This design was run with a modified .lib file in place of the original IHP SG13G2 PDK's. Gate delays, capacitances and power were changed (see the excerpt below), so these are not the results of the original IHP SG13G2. The PDK's .lef, .gds and wire RC files are unchanged.

$ cat config.mk
export PLATFORM = ihp-sg13g2
export DESIGN_NAME = counter_driver
export DESIGN_NICKNAME = d
export VERILOG_FILES = /design/src/rtl/counter_driver.sv
export SDC_FILE = /design/constraint.sdc
export NUM_CORES = 1
export LEC_CHECK = 0
export ABC_AREA = 1
export BUFFER_PORTS_ARGS = -buffer_cell sg13g2_buf_2
export CAP_MARGIN = 20
export CORE_MARGIN = 20
export CORE_UTILIZATION = 50
export DETAILED_ROUTE_END_ITERATION = 8
export LIB_FILES = /design/modified/sg13g2_stdcell_typ_1p20V_25C.lib
export PLACE_DENSITY = 0.8
export SLEW_MARGIN = 40
export SYNTH_ARGS = -nofsm -noshare
export SYNTH_HDL_FRONTEND = slang
export SYNTH_SLANG_ARGS = --single-unit
$ cat constraint.sdc
create_clock -name clk -period 2.3 [get_ports clk]
set_input_delay 0.23 -clock clk [delete_from_list [all_inputs] [get_ports clk]]
set_output_delay 0.23 -clock clk [all_outputs]
set_load 0.01 [all_outputs]
$ cat src/rtl/counter_driver.sv
`default_nettype none
// ============================================================================
// Module   : counter_driver
// Brief    : Host-side initiator sequencing init/start/read strobes for the
//            counter accelerator; optional stats via COUNTER_DRIVER_STATS_EN.
// Revision : 1.0
// ============================================================================
module counter_driver #(
    parameter int xLen      = 64,
    parameter int PULSE_LEN = 2,
    parameter int TIMEOUT   = 16
) (
    input  logic            clk,
    input  logic            reset,
    input  logic            cmd_valid,
    output logic            cmd_ready,
    input  logic [1:0]      cmd_op,
    input  logic [xLen-1:0] cmd_data,
    output logic            resp_valid,
    input  logic            resp_ready,
    output logic [xLen-1:0] resp_data,
    output logic            resp_err,
    output logic            busy,
    output logic            ctr_init,
    output logic [xLen-1:0] ctr_init_val,
    output logic            ctr_start,
    output logic            ctr_return_current_count,
    input  logic [xLen-1:0] ctr_current_count,
    input  logic            ctr_count_valid
`ifdef COUNTER_DRIVER_STATS_EN
    ,
    output logic [15:0]     stat_reads,
    output logic [15:0]     stat_timeouts
`endif
);

    typedef enum logic [1:0] {
        S_IDLE   = 2'd0,
        S_STROBE = 2'd1,
        S_WAIT   = 2'd2,
        S_RESP   = 2'd3
    } state_e;

    localparam logic [1:0] c_OP_INIT   = 2'b00;
    localparam logic [1:0] c_OP_START  = 2'b01;
    localparam logic [1:0] c_OP_READ   = 2'b10;
    localparam logic [3:0] c_PULSE_LAST = 4'(PULSE_LEN - 1);
    localparam logic [7:0] c_TIMER_LAST = 8'(TIMEOUT - 1);

    state_e          state_q, state_d;
    logic [1:0]      op_q, op_d;
    logic            started_q, started_d;
    logic [3:0]      pulse_q, pulse_d;
    logic [7:0]      timer_q, timer_d;
    logic            cv_q;
    logic [xLen-1:0] init_val_q, init_val_d;
    logic [xLen-1:0] resp_data_q, resp_data_d;
    logic            resp_err_q, resp_err_d;

    logic w_accept;
    logic w_reject;
    logic w_cv_rise;
    logic w_read_ok;
    logic w_read_to;

    assign w_accept  = cmd_valid && (state_q == S_IDLE);
    assign w_reject  = (cmd_op == 2'b11)
                    || ((cmd_op == c_OP_INIT || cmd_op == c_OP_START) && started_q)
                    || ((cmd_op == c_OP_READ) && !started_q);
    // cv_q tracks the input every cycle, so a level already high on WAIT entry is not an edge
    assign w_cv_rise = ctr_count_valid && !cv_q;
    assign w_read_ok = (state_q == S_WAIT) && w_cv_rise;
    assign w_read_to = (state_q == S_WAIT) && !w_cv_rise && (timer_q == c_TIMER_LAST);

    always_ff @(posedge clk) begin
        if (reset) begin
            state_q     <= S_IDLE;
            op_q        <= 2'b00;
            started_q   <= 1'b0;
            pulse_q     <= 4'd0;
            timer_q     <= 8'd0;
            cv_q        <= 1'b0;
            init_val_q  <= '0;
            resp_data_q <= '0;
            resp_err_q  <= 1'b0;
        end else begin
            state_q     <= state_d;
            op_q        <= op_d;
            started_q   <= started_d;
            pulse_q     <= pulse_d;
            timer_q     <= timer_d;
            cv_q        <= ctr_count_valid;
            init_val_q  <= init_val_d;
            resp_data_q <= resp_data_d;
            resp_err_q  <= resp_err_d;
        end
    end

    always_comb begin
        state_d     = state_q;
        op_d        = op_q;
        started_d   = started_q;
        pulse_d     = pulse_q;
        timer_d     = timer_q;
        init_val_d  = init_val_q;
        resp_data_d = resp_data_q;
        resp_err_d  = resp_err_q;
        case (state_q)
            S_IDLE: begin
                if (w_accept) begin
                    op_d    = cmd_op;
                    pulse_d = 4'd0;
                    timer_d = 8'd0;
                    if (w_reject) begin
                        state_d     = S_RESP;
                        resp_err_d  = 1'b1;
                        resp_data_d = '0;
                    end else begin
                        state_d     = S_STROBE;
                        resp_err_d  = 1'b0;
                        resp_data_d = (cmd_op == c_OP_INIT) ? cmd_data : '0;
                        if (cmd_op == c_OP_INIT) begin
                            init_val_d = cmd_data;
                        end
                    end
                end
            end
            S_STROBE: begin
                if (op_q == c_OP_READ) begin
                    state_d = S_WAIT;
                    timer_d = 8'd0;
                end else if (pulse_q == c_PULSE_LAST) begin
                    state_d = S_RESP;
                    if (op_q == c_OP_START) begin
                        started_d = 1'b1;
                    end
                end else begin
                    pulse_d = pulse_q + 4'd1;
                end
            end
            S_WAIT: begin
                if (w_read_ok) begin
                    state_d     = S_RESP;
                    resp_data_d = ctr_current_count;
                    resp_err_d  = 1'b0;
                end else if (w_read_to) begin
                    state_d     = S_RESP;
                    resp_data_d = '0;
                    resp_err_d  = 1'b1;
                end else begin
                    timer_d = timer_q + 8'd1;
                end
            end
            S_RESP: begin
                if (resp_ready) begin
                    state_d = S_IDLE;
                end
            end
            default: state_d = S_IDLE;
        endcase
    end

    assign cmd_ready                = (state_q == S_IDLE);
    assign busy                     = (state_q != S_IDLE);
    assign resp_valid               = (state_q == S_RESP);
    assign resp_data                = resp_data_q;
    assign resp_err                 = resp_err_q;
    assign ctr_init_val             = init_val_q;
    assign ctr_init                 = (state_q == S_STROBE) && (op_q == c_OP_INIT);
    assign ctr_start                = (state_q == S_STROBE) && (op_q == c_OP_START);
    assign ctr_return_current_count = (state_q == S_STROBE) && (op_q == c_OP_READ);

`ifdef COUNTER_DRIVER_STATS_EN
    logic [15:0] stat_reads_q;
    logic [15:0] stat_timeouts_q;

    always_ff @(posedge clk) begin
        if (reset) begin
            stat_reads_q    <= 16'd0;
            stat_timeouts_q <= 16'd0;
        end else begin
            if (w_read_ok && (stat_reads_q != 16'hFFFF)) begin
                stat_reads_q <= stat_reads_q + 16'd1;
            end
            if (w_read_to && (stat_timeouts_q != 16'hFFFF)) begin
                stat_timeouts_q <= stat_timeouts_q + 16'd1;
            end
        end
    end

    assign stat_reads    = stat_reads_q;
    assign stat_timeouts = stat_timeouts_q;
`endif

endmodule
`default_nettype wire
$ cat ihp-sg13g2_excerpts/config.mk
# From ihp-sg13g2/config.mk (excerpt)
# The design's config.mk overrides what is set with ?=.
export DONT_USE_CELLS += \
sg13g2_lgcp_1 \
sg13g2_sighold \
sg13g2_slgcp_1 \
sg13g2_dfrbp_2
export IO_PLACER_V ?= Metal2
export IO_PLACER_H ?= Metal3
export MIN_ROUTING_LAYER    ?= Metal2
export MAX_ROUTING_LAYER    ?= Metal5
$ cat ihp-sg13g2_excerpts/tech.lef
# From ihp-sg13g2/lef/sg13g2_tech.lef (excerpt)
LAYER Metal1
  TYPE ROUTING ;
  DIRECTION HORIZONTAL ;
  PITCH 0.42 ;
  WIDTH 0.16 ;
END Metal1
LAYER Metal2
  TYPE ROUTING ;
  DIRECTION VERTICAL ;
  PITCH 0.48 ;
  WIDTH 0.20 ;
END Metal2
LAYER Metal3
  TYPE ROUTING ;
  DIRECTION HORIZONTAL ;
  PITCH 0.42 ;
  WIDTH 0.20 ;
END Metal3
LAYER Metal4
  TYPE ROUTING ;
  DIRECTION VERTICAL ;
  PITCH 0.48 ;
  WIDTH 0.20 ;
END Metal4
LAYER Metal5
  TYPE ROUTING ;
  DIRECTION HORIZONTAL ;
  PITCH 0.42 ;
  WIDTH 0.20 ;
END Metal5
# From ihp-sg13g2/lef/sg13g2_stdcell.lef (excerpt)
SITE CoreSite
  CLASS CORE ;
  SIZE 0.48 BY 3.78 ;
END CoreSite
$ cat ihp-sg13g2_excerpts/setRC.tcl
# From ihp-sg13g2/setRC.tcl (excerpt)
# Resistance in kohm and capacitance in pF, per um of wire. Final timing uses extracted values instead.
set_layer_rc -layer Metal2 -resistance 2.53519E-03 -capacitance 1.69121E-04
set_layer_rc -layer Metal3 -resistance 1.54329E-03 -capacitance 1.82832E-04
set_layer_rc -layer Metal4 -resistance 6.31424E-04 -capacitance 1.66454E-04
set_layer_rc -layer Metal5 -resistance 6.84051E-04 -capacitance 8.57431E-05
set_wire_rc -signal -resistance 2.07259E-03 -capacitance 1.73072E-04
set_wire_rc -clock -resistance 2.48603E-03 -capacitance 1.44812E-04
$ cat ihp-sg13g2_excerpts/modified/cells.lib
/* modified .lib (not the original values) */
/* Excerpt of the modified library that the flow read. Cells: for some kinds of gate, the type with
   the most total area after synthesis of run 1. It also covers part of the worst setup path after
   synthesis of run 1. Some of that path's arcs have their delay table, with only the index points
   near the path's slews and loads. Of an arc's conditions, only those that set its delay on the
   path are kept. Further tables are examples, with their first few index points only. Everything
   else is left out. */
/* /design/modified/sg13g2_stdcell_typ_1p20V_25C.lib (modified) */
library (sg13g2_stdcell_typ_1p20V_25C) {
  delay_model : table_lookup;
  capacitive_load_unit (1,pf);
  leakage_power_unit : "1pW";
  time_unit : "1ns";
  voltage_unit : "1V";
  nom_voltage : 1.2;
  power_lut_template (POWER_7x7ds1) {
    variable_1 : input_transition_time;
    variable_2 : total_output_net_capacitance;
  }
  lu_table_template (TIMING_DELAY_7x7ds1) {
    variable_1 : input_net_transition;
    variable_2 : total_output_net_capacitance;
  }
  power_lut_template (passive_POWER_7x1ds1) {
    variable_1 : input_transition_time;
  }
  cell (sg13g2_a21oi_1) {
    area : 9.072;
    cell_leakage_power : 282.758;
    pin (Y) {
      direction : "output";
      function : "!((A1*A2)+B1)";
      internal_power () {
        related_pin : "B1";
        rise_power (POWER_7x7ds1) {
          index_1 ("0.0186, 0.0966");
          index_2 ("0.001, 0.0234");
          values ( \
            "0.00244731, 0.00293559", \
            "0.00238244, 0.00266401" \
          );
        }
      }
    }
    pin (A1) {
      direction : "input";
      capacitance : 0.00316462;
    }
    pin (A2) {
      direction : "input";
      capacitance : 0.00320196;
    }
    pin (B1) {
      direction : "input";
      capacitance : 0.0030222;
    }
  }
  cell (sg13g2_a21oi_2) {
    area : 14.5152;
    pin (Y) {
      direction : "output";
      function : "!((A1*A2)+B1)";
      timing () {
        related_pin : "B1";
        timing_sense : negative_unate;
        timing_type : combinational;
        when : "(A1 * !A2)";
        cell_fall (TIMING_DELAY_7x7ds1) {
          index_1 ("0.0186, 0.0966");
          index_2 ("0.001, 0.0468");
          values ( \
            "0.0154313, 0.0569105", \
            "0.030386, 0.0923908" \
          );
        }
      }
    }
    pin (A1) {
      direction : "input";
      capacitance : 0.00610369;
    }
    pin (A2) {
      direction : "input";
      capacitance : 0.00638429;
    }
    pin (B1) {
      direction : "input";
      capacitance : 0.00592212;
    }
  }
  cell (sg13g2_and3_1) {
    area : 12.7008;
    cell_leakage_power : 177.461;
    pin (X) {
      direction : "output";
      function : "(A*B*C)";
      timing () {
        related_pin : "A";
        timing_sense : positive_unate;
        timing_type : combinational;
        cell_rise (TIMING_DELAY_7x7ds1) {
          index_1 ("0.0186, 0.0966, 0.174");
          index_2 ("0.001, 0.0234");
          values ( \
            "0.101587, 0.187024", \
            "0.137521, 0.223534", \
            "0.163679, 0.251427" \
          );
        }
      }
    }
    pin (A) {
      direction : "input";
      capacitance : 0.00210465;
    }
    pin (B) {
      direction : "input";
      capacitance : 0.00208696;
    }
    pin (C) {
      direction : "input";
      capacitance : 0.00209366;
    }
  }
  cell (sg13g2_buf_16) {
    area : 45.36;
    cell_leakage_power : 2438.29;
    pin (X) {
      direction : "output";
      function : "A";
      timing () {
        related_pin : "A";
        timing_sense : positive_unate;
        timing_type : combinational;
        cell_fall (TIMING_DELAY_7x7ds1) {
          index_1 ("0.0186, 0.0966, 0.174");
          index_2 ("0.001, 0.3744");
          values ( \
            "0.0479734, 0.0984656", \
            "0.0761193, 0.127595", \
            "0.094807, 0.147834" \
          );
        }
      }
    }
    pin (A) {
      direction : "input";
      capacitance : 0.0182434;
    }
  }
  cell (sg13g2_dfrbpq_1) {
    area : 48.9888;
    cell_leakage_power : 663.671;
    pin (Q) {
      direction : "output";
      function : "IQ";
      timing () {
        related_pin : "CLK";
        timing_sense : non_unate;
        timing_type : rising_edge;
        cell_fall (TIMING_DELAY_7x7ds1) {
          index_1 ("0.0186, 0.0966");
          index_2 ("0.001, 0.0234, 0.039");
          values ( \
            "0.149656, 0.202844, 0.236419", \
            "0.186137, 0.239447, 0.273155" \
          );
        }
      }
    }
    pin (CLK) {
      direction : "input";
      capacitance : 0.00282507;
      internal_power () {
        rise_power (passive_POWER_7x1ds1) {
          index_1 ("0.0186, 0.0966");
          values ( \
            "0.00950025, 0.00916803" \
          );
        }
      }
    }
    pin (D) {
      direction : "input";
      capacitance : 0.00144801;
    }
    pin (RESET_B) {
      direction : "input";
      capacitance : 0.00518839;
    }
    ff (IQ,IQN) {
      clear : "RESET_B'";
      clocked_on : "CLK";
      next_state : "D";
    }
  }
  cell (sg13g2_inv_1) {
    area : 5.4432;
    cell_leakage_power : 163.178;
    pin (Y) {
      direction : "output";
      function : "!(A)";
    }
    pin (A) {
      direction : "input";
      capacitance : 0.00295347;
    }
  }
  cell (sg13g2_inv_4) {
    area : 10.8864;
    pin (Y) {
      direction : "output";
      function : "!(A)";
      timing () {
        related_pin : "A";
        timing_sense : negative_unate;
        timing_type : combinational;
        cell_fall (TIMING_DELAY_7x7ds1) {
          index_1 ("0.0186, 0.0966");
          index_2 ("0.001, 0.0936, 0.156");
          values ( \
            "0.0136623, 0.060576, 0.0898321", \
            "0.0268635, 0.0988487, 0.130675" \
          );
        }
      }
    }
    pin (A) {
      direction : "input";
      capacitance : 0.0115577;
    }
  }
  cell (sg13g2_nand2_1) {
    area : 7.2576;
    cell_leakage_power : 161.679;
    pin (Y) {
      direction : "output";
      function : "!(A*B)";
    }
    pin (A) {
      direction : "input";
      capacitance : 0.00236646;
    }
    pin (B) {
      direction : "input";
      capacitance : 0.00244206;
    }
  }
  cell (sg13g2_nand2_2) {
    area : 10.8864;
    pin (Y) {
      direction : "output";
      function : "!(A*B)";
      timing () {
        related_pin : "B";
        timing_sense : negative_unate;
        timing_type : combinational;
        cell_rise (TIMING_DELAY_7x7ds1) {
          index_1 ("0.0186, 0.0966, 0.174");
          index_2 ("0.001, 0.0468");
          values ( \
            "0.0307659, 0.112906", \
            "0.0609659, 0.16688", \
            "0.0764993, 0.210058" \
          );
        }
      }
    }
    pin (A) {
      direction : "input";
      capacitance : 0.00458513;
    }
    pin (B) {
      direction : "input";
      capacitance : 0.00468477;
    }
  }
  cell (sg13g2_nor2_2) {
    area : 10.8864;
    pin (Y) {
      direction : "output";
      function : "!(A+B)";
      timing () {
        related_pin : "B";
        timing_sense : negative_unate;
        timing_type : combinational;
        cell_rise (TIMING_DELAY_7x7ds1) {
          index_1 ("0.0186, 0.0966");
          index_2 ("0.001, 0.0234");
          values ( \
            "0.039758, 0.127126", \
            "0.0660287, 0.17055" \
          );
        }
      }
    }
    pin (A) {
      direction : "input";
      capacitance : 0.00568725;
    }
    pin (B) {
      direction : "input";
      capacitance : 0.00549223;
    }
  }
  cell (sg13g2_nor2b_1) {
    area : 9.072;
    cell_leakage_power : 156.31;
    pin (Y) {
      direction : "output";
      function : "!(A+!B_N)";
    }
    pin (A) {
      direction : "input";
      capacitance : 0.00286501;
    }
    pin (B_N) {
      direction : "input";
      capacitance : 0.00222061;
    }
  }
  cell (sg13g2_o21ai_1) {
    area : 9.072;
    cell_leakage_power : 176.03;
    pin (Y) {
      direction : "output";
      function : "!((A1+A2)*B1)";
      timing () {
        related_pin : "A2";
        timing_sense : negative_unate;
        timing_type : combinational;
        cell_rise (TIMING_DELAY_7x7ds1) {
          index_1 ("0.0186, 0.0966, 0.174");
          index_2 ("0.001, 0.0234");
          values ( \
            "0.0426932, 0.157946", \
            "0.0641651, 0.183954", \
            "0.0792357, 0.20936" \
          );
        }
      }
      internal_power () {
        related_pin : "B1";
        rise_power (POWER_7x7ds1) {
          index_1 ("0.0186, 0.0966");
          index_2 ("0.001, 0.0234");
          values ( \
            "0.00191602, 0.00249704", \
            "0.0017425, 0.00223001" \
          );
        }
      }
    }
    pin (A1) {
      direction : "input";
      capacitance : 0.00333783;
    }
    pin (A2) {
      direction : "input";
      capacitance : 0.00330719;
    }
    pin (B1) {
      direction : "input";
      capacitance : 0.00317753;
    }
  }
  cell (sg13g2_tiehi) {
    area : 7.2576;
    cell_leakage_power : 92.9058;
    pin (L_HI) {
      direction : "output";
      function : "1";
    }
  }
}
Results with the modified .lib:
## Use of the excerpt's cells after synthesis of run 1

Instances and area:

| cell | count | area of all instances (µm²) |
|---|---|---|
| dfrbpq_1 | 147 | 7201.4 |
| o21ai_1 | 143 | 1297.3 |
| a21oi_1 | 92 | 834.6 |
| a21oi_2 | 56 | 812.9 |
| nor2b_1 | 65 | 589.7 |
| inv_1 | 91 | 495.3 |
| buf_16 | 7 | 317.5 |
| nand2_1 | 21 | 152.4 |
| nand2_2 | 5 | 54.4 |
| nor2_2 | 5 | 54.4 |
| and3_1 | 1 | 12.7 |
| inv_4 | 1 | 10.9 |
| tiehi | 1 | 7.3 |
| types not in the excerpt (13) | 156 | 1606.9 |
| all cells | 791 | 13447.7 |

## Cell delays on the worst setup path before layout of run 1

OpenSTA, ideal clock, no wires.

- Kind: reg-to-reg
- Clock arrival at the launching flip-flop: 0.0000 ns

Arc by arc:

| cell | arc | transitions | input slew (ns) | fanout | output load (pF) | arc delay (ns) |
|---|---|---|---|---|---|---|
| dfrbpq_1 | CLK to Q | rise to fall | 0.0000 | 6 | 0.0217 | 0.1900 |
| nor2_2 | B to Y | fall to rise | 0.0716 | 4 | 0.0209 | 0.1456 |
| inv_1 | A to Y | rise to fall | 0.1388 | 3 | 0.0185 | 0.0978 |
| nor2_2 | B to Y | fall to rise | 0.0711 | 2 | 0.0060 | 0.0796 |
| nor2_1 | B to Y | rise to fall | 0.0668 | 1 | 0.0045 | 0.0583 |
| nand2_2 | B to Y | fall to rise | 0.0509 | 3 | 0.0185 | 0.0784 |
| inv_4 | A to Y | rise to fall | 0.0699 | 2 | 0.0270 | 0.0401 |
| buf_16 | A to X | fall to fall | 0.0294 | 10 | 0.1437 | 0.0712 |
| buf_16 | A to X | fall to fall | 0.0325 | 10 | 0.0315 | 0.0571 |
| o21ai_1 | A2 to Y | fall to rise | 0.0170 | 1 | 0.0061 | 0.0683 |
| a21oi_2 | B1 to Y | rise to fall | 0.0714 | 1 | 0.0015 | 0.0261 |

- Data arrival time: 0.9127 ns
- Data required time: 2.1845 ns
- Slack: 1.2718 ns

Results with the modified .lib:
==> qor.txt, run 1 <==
CP max-delay cell: nand2_1
Crit path max-delay family: simple AND/OR/NAND/NOR gates
largest net degree at the start of global routing: 17
clk slew on worst S/H paths: 0.02 ns
CP startpoint kind: register
GR Metal4 Demand/Resource: 0.127%
grt ovf: 0
most frequent CP cell: buf_1
GR Util Metal3: 15.9%
Register Area: 0.00720 sq mm
GP Congestion: 0.587
DRC: 0
GR Util Metal2: 27.0%
die area: 0.0416 sq mm
MaxCap Viol Count: 0
Num CTS Buffers: 49
Mean Syn Cell Area: 17.0 sq um
initial antenna violation count: 0
GRT Overall Usage: 10.5%
Vias/cell: 5.37
number of port buffers: 269
Max Slew Vio Count: 0
Yosys warning count: 1
max-fanout violation count: 1
Core Util, Final: 70.4%
Final Skew: 0.00500 ns
dominant cells by area after synthesis: dfrbpq_1 54%, o21ai_1 9.6%, a21oi_1 6.2%, a21oi_2 6.0%, a22oi_1 5.2%
Min Clock Period, post-route: 1.46 ns
DR WL/cell: 25.6 um
crit share post-route: 63.7%
gr busiest metal: Metal2
final wirelength: 33200 um
footprint of the multi-input gates: 0.00478 sq mm
H-tree depth: 5
setup TNS: 0 ns
die width: 204 um
Lkg Pwr: 0.996 uW
Syn Std Cell Area: 0.0135 sq mm
Final Non-Filler Cells: 1297
CTS tree: done
core area: 0.0260 sq mm
worst-margin pin slew: 0.319 ns
dominant synthesized flop cell: dfrbpq_1
vias in the first global route: 7084
synth-to-layout area growth: 36.1%
Design Area, Final: 0.0183 sq mm
Iteration-0 DRC Markers: 434
RSZ-0062 raised after global routing: false
R2R Setup Slk: 0.84 ns
Worst Slack Setup Final: 0.836 ns
Die Y: 204 um
NumNets Final: 1421
post_cts resized: 0
share of cells above drive strength 1: 30.8%
Placed Area: 0.0167 sq mm
Worst setup EP type: register
PwrDens: 554 mW/mm^2
# IOs: 270
critical path type: register to register
Core Rows: 42
dpl cells: 1235
Synth top cells by count: 147 x dfrbpq_1, 143 x o21ai_1, 92 x a21oi_1
Req. time, crit path: 2.45 ns
max incr delay on CP: 0.27 ns
Gate Count Post-Synth: 791
pre-CTS setup slack: 0.808 ns
maximum clock insertion buffer count: 3
area leader, netlist: dfrbpq_1
ANT cells: 0
crit path buf inv count: 4
violated checks: fanout limit
register area share after synthesis: 53.6%
VDD IR-drop max: 0.00621 V
Final ANT Viol Nets: 0
relative slew slack: 87.3%
Final HPWL DP: 27000 um
TritonRoute pass-1 iters: 5
Root Driver: buf_8
Post-CTS Hold Buffers: 0
Setup Buffers After CTS: 0
Data arrival, critical path: 1.62 ns
final hold vios: 0
Clock Latency Late Sink: 0.28 ns
Distinct cells, synth: 26
clock sink total: 147
Synth Register Bits: 147
status: complete, but fails checks
n_taps: 0
Initial Utilization: 51.8%
first-pass GRT wire length: 49700 um
Final setup violation count: 0
critical path cell sequence: nor2_2, nand2_2, inv_1, nand2_1, buf_1, buf_2, buf_1, o21ai_1, a21oi_1
cell with the most instances after synthesis: dfrbpq_1
top cell type's share of synthesized area: 53.6%
Fmax achieved: 0.683 GHz
hold crit path type: primary input to register
via count: 6967
crit path max fanout: 8
Filler cells: 1248
## layout by cell type (no fill, tap or decap)
cell type    n
o21ai_1    143
nand2b_1     3
nor3_1       2
nand4_1      1
a21oi_2     56
buf_16      16
a22oi_1     65
buf_2      275
inv_4        1
tiehi      147
buf_8       33
and3_1       1
buf_4        2
buf_1       87
a21oi_1     92
inv_1      104
nand2_1     21
nor2_1      18
nor2b_1     65
inv_2        2
nor3_2       3
nand3_1      2
nand2b_2     1
dfrbpq_1   147
nor2_2       5
nand2_2      5
## cells by family after synthesis
logic type,Yosys count,synth area share (%)
flops,147,53.6
buf+inv,160,10.8
other cells,1,0.0540
compound gates,356,27.1
simple gates,127,8.42
## state kept, by name, indices dropped and copies added, names as in the netlist, 2 cells and up
register / cells
ctr_init_val: 64
op_q: 2
pulse_q: 4
resp_data: 64
state_q: 2
timer_q: 8
## area by class of cell
cell class | instances | area share [%]
Sequential cell | 147 | 39.3
Multi-Input combinational cell | 483 | 26.1
Timing Repair Buffer | 364 | 17.2
Clock buffer | 49 | 8.22
Tie cell | 147 | 5.83
Inverter | 94 | 2.84
Clock inverter | 13 | 0.387
## layer usage
layer | wire, um | up-vias
Metal4 | 1500 | 2
Metal1 | - | 3678
Metal5 | 15 | -
Metal3 | 14300 | 217
Metal2 | 17500 | 3070
## through the flow
step / hold WS [ns] / total power, uW
2_1_floorplan: 0.229 / 5910
3_3_place_gp: 0.240 / 6480
3_5_place_dp: 0.243 / 6550
4_1_cts: 0.0870 / 10200
5_1_grt: 0.0818 / 10600
6_report: 0.102 / 10100
## path summary, 6_finish.rpt
path | startpoint | to | cells after the start
max | state_q[0] | ctr_init_val[27] | 9
min | reset | started_q | 2
max reg2reg | state_q[0] | ctr_init_val[27] | 9
min reg2reg | timer_q[7] | timer_q[7] | 1
## where the power goes
part           internal (uW)  switching [uW]
Clock                   2670             933
Sequential              3790             250
Combinational           1040            1450
Total                   7510            2630
No activity file was read; power rests on OpenSTA's default activity.
==> run 2, diff against run 1 <==
CORE_UTILIZATION = 47   (was 50)
PLACE_DENSITY = 0.78   (was 0.8)
clock period = 1.2 ns   (was 2.3 ns; I/O delays follow)
Results with the modified .lib:
==> run 2 against run 1 <==
- the run still ends with fanout limit unresolved
- register-to-register slack got worse by 0.76 ns
- power up 100%
- sequential power up 92%
- clock power increased by 92%
- flip-flop and latch count unchanged
- wire length up 4.4%
- hold slack lost 0.085 ns
- design area increased by 6.7%
- critical path type unchanged
- critical endpoint is now resp_data[60]
- largest cell class unchanged
==> qor.txt, run 2 (synthesized netlist as in run 1, its figures left out) <==
n_taps: 0 (unchanged)
DR WL/cell: 25.3 um (was 25.6 um)
first-pass GRT wire length: 52000 um (was 49700 um)
RSZ-0062 raised after global routing: true (was false)
NumNets Final: 1495 (was 1421)
sequential share of power: 38.2% (was 39.8%)
Fmax achieved: 0.890 GHz (was 0.683 GHz)
vias in the first global route: 7412 (was 7084)
hold crit path type: primary input to register (unchanged)
Hold Crit Depth: 3 (was 2)
hold slack: 0.0171 ns (was 0.102 ns)
via count: 7297 (was 6967)
crit share post-route: 93.6% (was 63.7%)
die area: 0.0438 sq mm (was 0.0416 sq mm)
critical path type: register to register (unchanged)
Clock power frac: 34.1% (was 35.6%)
GR Metal4 Demand/Resource: 0.0907% (was 0.127%)
Initial Utilization: 47.9% (was 51.8%)
GRT Overall Usage: 10.3% (was 10.5%)
gr busiest metal: Metal2 (unchanged)
Die Y: 209 um (was 204 um)
initial antenna violation count: 0 (unchanged)
# IOs: 270 (unchanged)
Core Rows: 44 (was 42)
RR Endpoint: resp_data[60] (was ctr_init_val[27])
ANT cells: 0 (unchanged)
Min Clock Period, post-route: 1.12 ns (was 1.46 ns)
GP Congestion: 0.597 (was 0.587)
relative slew slack: 89.3% (was 87.3%)
worst-margin pin slew: 0.269 ns (was 0.319 ns)
grt ovf: 0 (unchanged)
TritonRoute pass-1 iters: 4 (was 5)
dpl cells: 1258 (was 1235)
most frequent cells in the layout: 287 x buf_2, 147 x tiehi, 143 x o21ai_1, 143 x dfrbpq_1, 104 x inv_1 (was 275 x buf_2, 147 x dfrbpq_1, 147 x tiehi)
Worst setup EP type: register (unchanged)
final hold vios: 0 (unchanged)
Vias/cell: 5.32 (was 5.37)
Final Non-Filler Cells: 1371 (was 1297)
largest net degree at the start of global routing: 17 (unchanged)
Placed Area: 0.0171 sq mm (was 0.0167 sq mm)
Final Skew: 0.00442 ns (was 0.00500 ns)
core area: 0.0281 sq mm (was 0.0260 sq mm)
GR Util Metal2: 26.6% (was 27.0%)
status: complete, but fails checks (unchanged)
VDD IR-drop max: 0.0112 V (was 0.00621 V)
Hold Startpoint: cmd_data[17] (was reset)
share of cells above drive strength 1: 32.5% (was 30.8%)
Lkg Pwr: 1.14 uW (was 0.996 uW)
Worst setup startpoint: timer_q[0] (was state_q[0])
DRC: 0 (unchanged)
pre-CTS setup slack: 0.0286 ns (was 0.808 ns)
Root Driver: buf_8 (unchanged)
CTS tree: done (unchanged)
die width: 209 um (was 204 um)
Iteration-0 DRC Markers: 367 (was 434)
setup TNS: 0 ns (unchanged)
R2R Setup Slk: 0.08 ns (was 0.84 ns)
maximum clock insertion buffer count: 3 (unchanged)
MaxCap Viol Count: 0 (unchanged)
violated checks: fanout limit (unchanged)
clock sink total: 147 (unchanged)
P_sw: 5210 uW (was 2630 uW)
Design Area, Final: 0.0195 sq mm (was 0.0183 sq mm)
number of port buffers: 269 (unchanged)
clk slew on worst S/H paths: 0.02 ns (about the same)
max-fanout violation count: 1 (unchanged)
Data arrival, critical path: 1.28 ns (was 1.62 ns)
final wirelength: 34700 um (was 33200 um)
Final setup violation count: 0 (unchanged)
Final HPWL DP: 27500 um (was 27000 um)
Req. time, crit path: 1.36 ns (was 2.45 ns)
PwrDens: 1040 mW/mm^2 (was 554 mW/mm^2)
Max Slew Vio Count: 0 (unchanged)
Worst Slack Setup Final: 0.0769 ns (was 0.836 ns)
Num CTS Buffers: 49 (unchanged)
synth-to-layout area growth: 45.2% (was 36.1%)
switch share: 25.6% (was 26.0%)
Clock Latency Late Sink: 0.28 ns (about the same)
CP startpoint kind: register (unchanged)
Power Internal: 15100 uW (was 7510 uW)
Final ANT Viol Nets: 0 (unchanged)
RR Startpoint: timer_q[0] (was state_q[0])
power share of the combinational group: 27.7% (was 24.6%)
most common cell after layout, fill and taps aside: buf_2 (unchanged)
GR Util Metal3: 15.7% (was 15.9%)
hold endpoint: ctr_init_val[17] (was started_q)
crit path max fanout: 7 (was 8)
R2R cell count: 10 (was 9)
H-tree depth: 5 (unchanged)
run 2: changes by cell type in the layout (fill, tap and decap cells not counted):
| cell | delta |
|---|---|
| nor2_1 | -3 |
| nand2_1 | -1 |
| buf_4 | +20 |
| buf_2 | +12 |
| nand2_2 | +1 |
| dfrbpq_2 | +4 |
| dfrbpq_1 | -4 |
| buf_1 | -9 |
| nor2_2 | +3 |
| buf_8 | +6 |
| dlygate4sd3_1 | +45 |
run 2: worst max-delay path by stage:
stage	end	slack, ns	cells after the start
floorplan	resp_data[57]	0.17	10
global placement	ctr_init_val[30]	0.06	10
detailed placement	timer_q[2]	0.03	11
CTS	timer_q[2]	0.005	11
global route	resp_data[11]	-0.03	11
finish	resp_data[60]	0.08	10
run 2: through the flow:
step           util, %  power (uW)
6_report          69.5       20300
5_1_grt           69.5       21200
4_1_cts           68.4       20000
3_5_place_dp      60.7       13000
3_3_place_gp      60.7       12800
2_1_floorplan        -       11300
run 2: power by group through the flow:
stage               Sequential, uW  Clock, uW  Combinational (uW)
global placement              7750          0                5060
floorplan                     7910          0                3410
global route                  7860       7230                6100
CTS                           7760       6970                5300
finish                        7760       6930                5630
detailed placement            7780          0                5180
run 2: final cells by class:
cell class                      count  area (sq um)
Clock buffer                       49          1500
Clock inverter                     13          70.8
Fill cell                        1307          8570
Inverter                           94           521
Multi-Input combinational cell    483          4800
Sequential cell                   147          7210
Tie cell                          147          1070
Timing Repair Buffer              438          4370
run 2: critical path, stage by stage (launching register included):
cell and delay, ns:
dfrbpq_2 0.18, nand2_2 0.09, nor2_2 0.10, nand2_2 0.07, o21ai_1 0.10, nand2_2 0.11, inv_4 0.08, buf_4 0.09
buf_4 0.08, o21ai_1 0.06, a21oi_2 0.05
run 2: timing repair:
action,in CTS,in global routing
setup buffers,0,7
hold endpoints to repair,38,8
hold buffers,37,8
pin swaps,0,6
setup endpoints to repair,1,102
gates resized for setup,1,31
run 2: per-layer routing:
layer   up-vias  wire, um
Metal3      193     14800
Metal2     3282     18700
Metal5        -         7
Metal1     3820         -
Metal4        2      1140
==> run 3, diff against run 2 <==
CORE_MARGIN = unset   (was 20)
Results with the modified .lib:
==> run 3 against run 2 <==
- the flow still finishes with violations (fanout limit)
- wire length rose by 2.8%
- sequential share of layout area about the same
- worst setup slack got worse by 0.048 ns
- largest power group unchanged
- flip-flop and latch count is the same
- first-iteration DRC count is 2.2% lower
- clock skew up 0.0021 ns
- combinational power is 1% lower
- design area about the same
- sequential power about the same
- cell count rose by 0.51%
- hold slack better by 0.0022 ns
- global-route usage increased by 0.85 points
==> qor.txt, run 3 (synthesized netlist as in run 1, its figures left out) <==
Vias/cell: 5.39 (was 5.32)
Hold Crit Depth: 3 (unchanged)
Lkg Pwr: 1.13 uW (was 1.14 uW)
ANT cells: 0 (unchanged)
final wirelength: 35600 um (was 34700 um)
share of cells above drive strength 1: 31.9% (was 32.5%)
Final ANT Viol Nets: 0 (unchanged)
Register Area: 0.00720 sq mm (was 0.00721 sq mm)
PwrDens: 1040 mW/mm^2 (about the same)
maximum clock insertion buffer count: 3 (unchanged)
Core Rows: 44 (unchanged)
Req. time, crit path: 1.36 ns (about the same)
Worst Slack Setup Final: 0.0284 ns (was 0.0769 ns)
MaxCap Viol Count: 0 (unchanged)
die width: 204 um (was 209 um)
initial antenna violation count: 0 (unchanged)
largest net degree at the start of global routing: 17 (unchanged)
Filler cells: 1306 (was 1307)
DR WL/cell: 25.9 um (was 25.3 um)
synth-to-layout area growth: 45.3% (was 45.2%)
die area: 0.0417 sq mm (was 0.0438 sq mm)
hold slack: 0.0193 ns (was 0.0171 ns)
RR Endpoint: resp_data[57] (was resp_data[60])
Num CTS Buffers: 49 (unchanged)
DRC: 0 (unchanged)
Clock Latency Late Sink: 0.28 ns (about the same)
Root Driver: buf_8 (unchanged)
RR Startpoint: timer_q[0] (unchanged)
Initial Utilization: 48.0% (was 47.9%)
vias in the first global route: 7547 (was 7412)
most frequent cells in the layout: 296 x buf_2, 147 x tiehi, 146 x dfrbpq_1 (was 287 x buf_2, 147 x tiehi, 143 x o21ai_1, 143 x dfrbpq_1, 104 x inv_1)
Min Clock Period, post-route: 1.17 ns (was 1.12 ns)
crit share post-route: 97.6% (was 93.6%)
hold crit path type: primary input to register (unchanged)
hold endpoint: ctr_init_val[60] (was ctr_init_val[17])
clk slew on worst S/H paths: 0.02 ns (about the same)
Final setup violation count: 0 (unchanged)
Worst setup EP type: register (unchanged)
number of port buffers: 269 (unchanged)
max-fanout violation count: 1 (unchanged)
pre-CTS setup slack: -0.0115 ns (was 0.0286 ns)
crit path max fanout: 7 (unchanged)
via count: 7429 (was 7297)
setup TNS: 0 ns (unchanged)
relative slew slack: 91.6% (was 89.3%)
Die Y: 204 um (was 209 um)
core area: 0.0280 sq mm (was 0.0281 sq mm)
R2R Setup Slk: 0.03 ns (was 0.08 ns)
Final HPWL DP: 27400 um (was 27500 um)
VDD IR-drop max: 0.0131 V (was 0.0112 V)
critical path type: register to register (unchanged)
Fmax achieved: 0.854 GHz (was 0.890 GHz)
first-pass GRT wire length: 52800 um (was 52000 um)
H-tree depth: 5 (unchanged)
# IOs: 270 (unchanged)
Final Non-Filler Cells: 1378 (was 1371)
clock sink total: 147 (unchanged)
footprint of the multi-input gates: 0.00480 sq mm (unchanged)
Max Slew Vio Count: 0 (unchanged)
GRT Overall Usage: 11.2% (was 10.3%)
Data arrival, critical path: 1.33 ns (was 1.28 ns)
Final Skew: 0.00654 ns (was 0.00442 ns)
most common cell after layout, fill and taps aside: buf_2 (unchanged)
CTS tree: done (unchanged)
dpl cells: 1259 (was 1258)
CP startpoint kind: register (unchanged)
Hold Startpoint: cmd_data[60] (was cmd_data[17])
NumNets Final: 1502 (was 1495)
status: complete, but fails checks (unchanged)
TritonRoute pass-1 iters: 5 (was 4)
n_taps: 0 (unchanged)
GP Congestion: 0.561 (was 0.597)
final hold vios: 0 (unchanged)
grt ovf: 0 (unchanged)
worst-margin pin slew: 0.211 ns (was 0.269 ns)
R2R cell count: 10 (unchanged)
Core Util, Final: 69.8% (was 69.5%)
violated checks: fanout limit (unchanged)
Iteration-0 DRC Markers: 359 (was 367)
[run 3: cell types whose count changed in the layout (fill, tap and decap cells not counted), sizes merged]
cell	before	now
buf	442	445
dlygate4sd3	45	49
[run 3: layout make-up]
cell class / count / area share (%)
sequential: 147 / 36.9
multi-input combinational: 483 / 24.6
inverter: 94 / 2.66
clock inverter: 13 / 0.362
timing repair buffer: 445 / 22.4
clock buffer: 49 / 7.70
tie: 147 / 5.46
[run 3: power by group]
| group | internal [uW] | switching, uW | total (uW) |
|---|---|---|---|
| registers | 7260 | 498 | 7760 |
| logic | 2590 | 2960 | 5560 |
| clock network | 5130 | 1820 | 6950 |
| total | 15000 | 5280 | 20300 |
[run 3: per-layer routing]
metal   routed length (um)  vias up  global-route usage (%)
Metal5                   0        -                       0
Metal4                1860        0                   0.630
Metal3               14500      223                    16.3
Metal2               19300     3352                    29.2
Metal1                   -     3854                       -
[run 3: worst max path at each step]
stage                from            end  slack (ns)  depth (start not counted)
6_report       timer_q[0]  resp_data[57]        0.03                         10
4_1_cts        timer_q[0]   resp_data[0]        0.01                         10
2_1_floorplan  state_q[0]  resp_data[57]        0.17                         10
5_1_grt        timer_q[0]  resp_data[59]       -0.04                         10
3_3_place_gp   timer_q[1]   resp_data[0]        0.06                         10
3_5_place_dp   timer_q[1]   resp_data[0]       -0.01                         10
[run 3: timing repair]
item | CTS | global route
resized for setup | 0 | 23
hold endpoints to repair | 45 | 4
setup endpoints to repair | 8 | 72
hold buffers | 45 | 4
pin swaps | 0 | 4
setup buffers | 1 | 7
[run 3: metrics by stage]
stage / total power, uW / area (sq um)
2_1_floorplan: 11300 / 14500
3_3_place_gp: 12800 / 17000
3_5_place_dp: 13000 / 17000
4_1_cts: 20100 / 19400
5_1_grt: 21100 / 19500
6_report: 20300 / 19500
[run 3: worst max-delay path: stages, from the launching register on]
cell and delay, ns:
dfrbpq_1 0.18, nand2_2 0.10, nor2_2 0.11, nand2_2 0.08, o21ai_1 0.10, nand2_2 0.12
inv_4 0.08, buf_4 0.09, buf_1 0.09, o21ai_1 0.06, a21oi_2 0.05
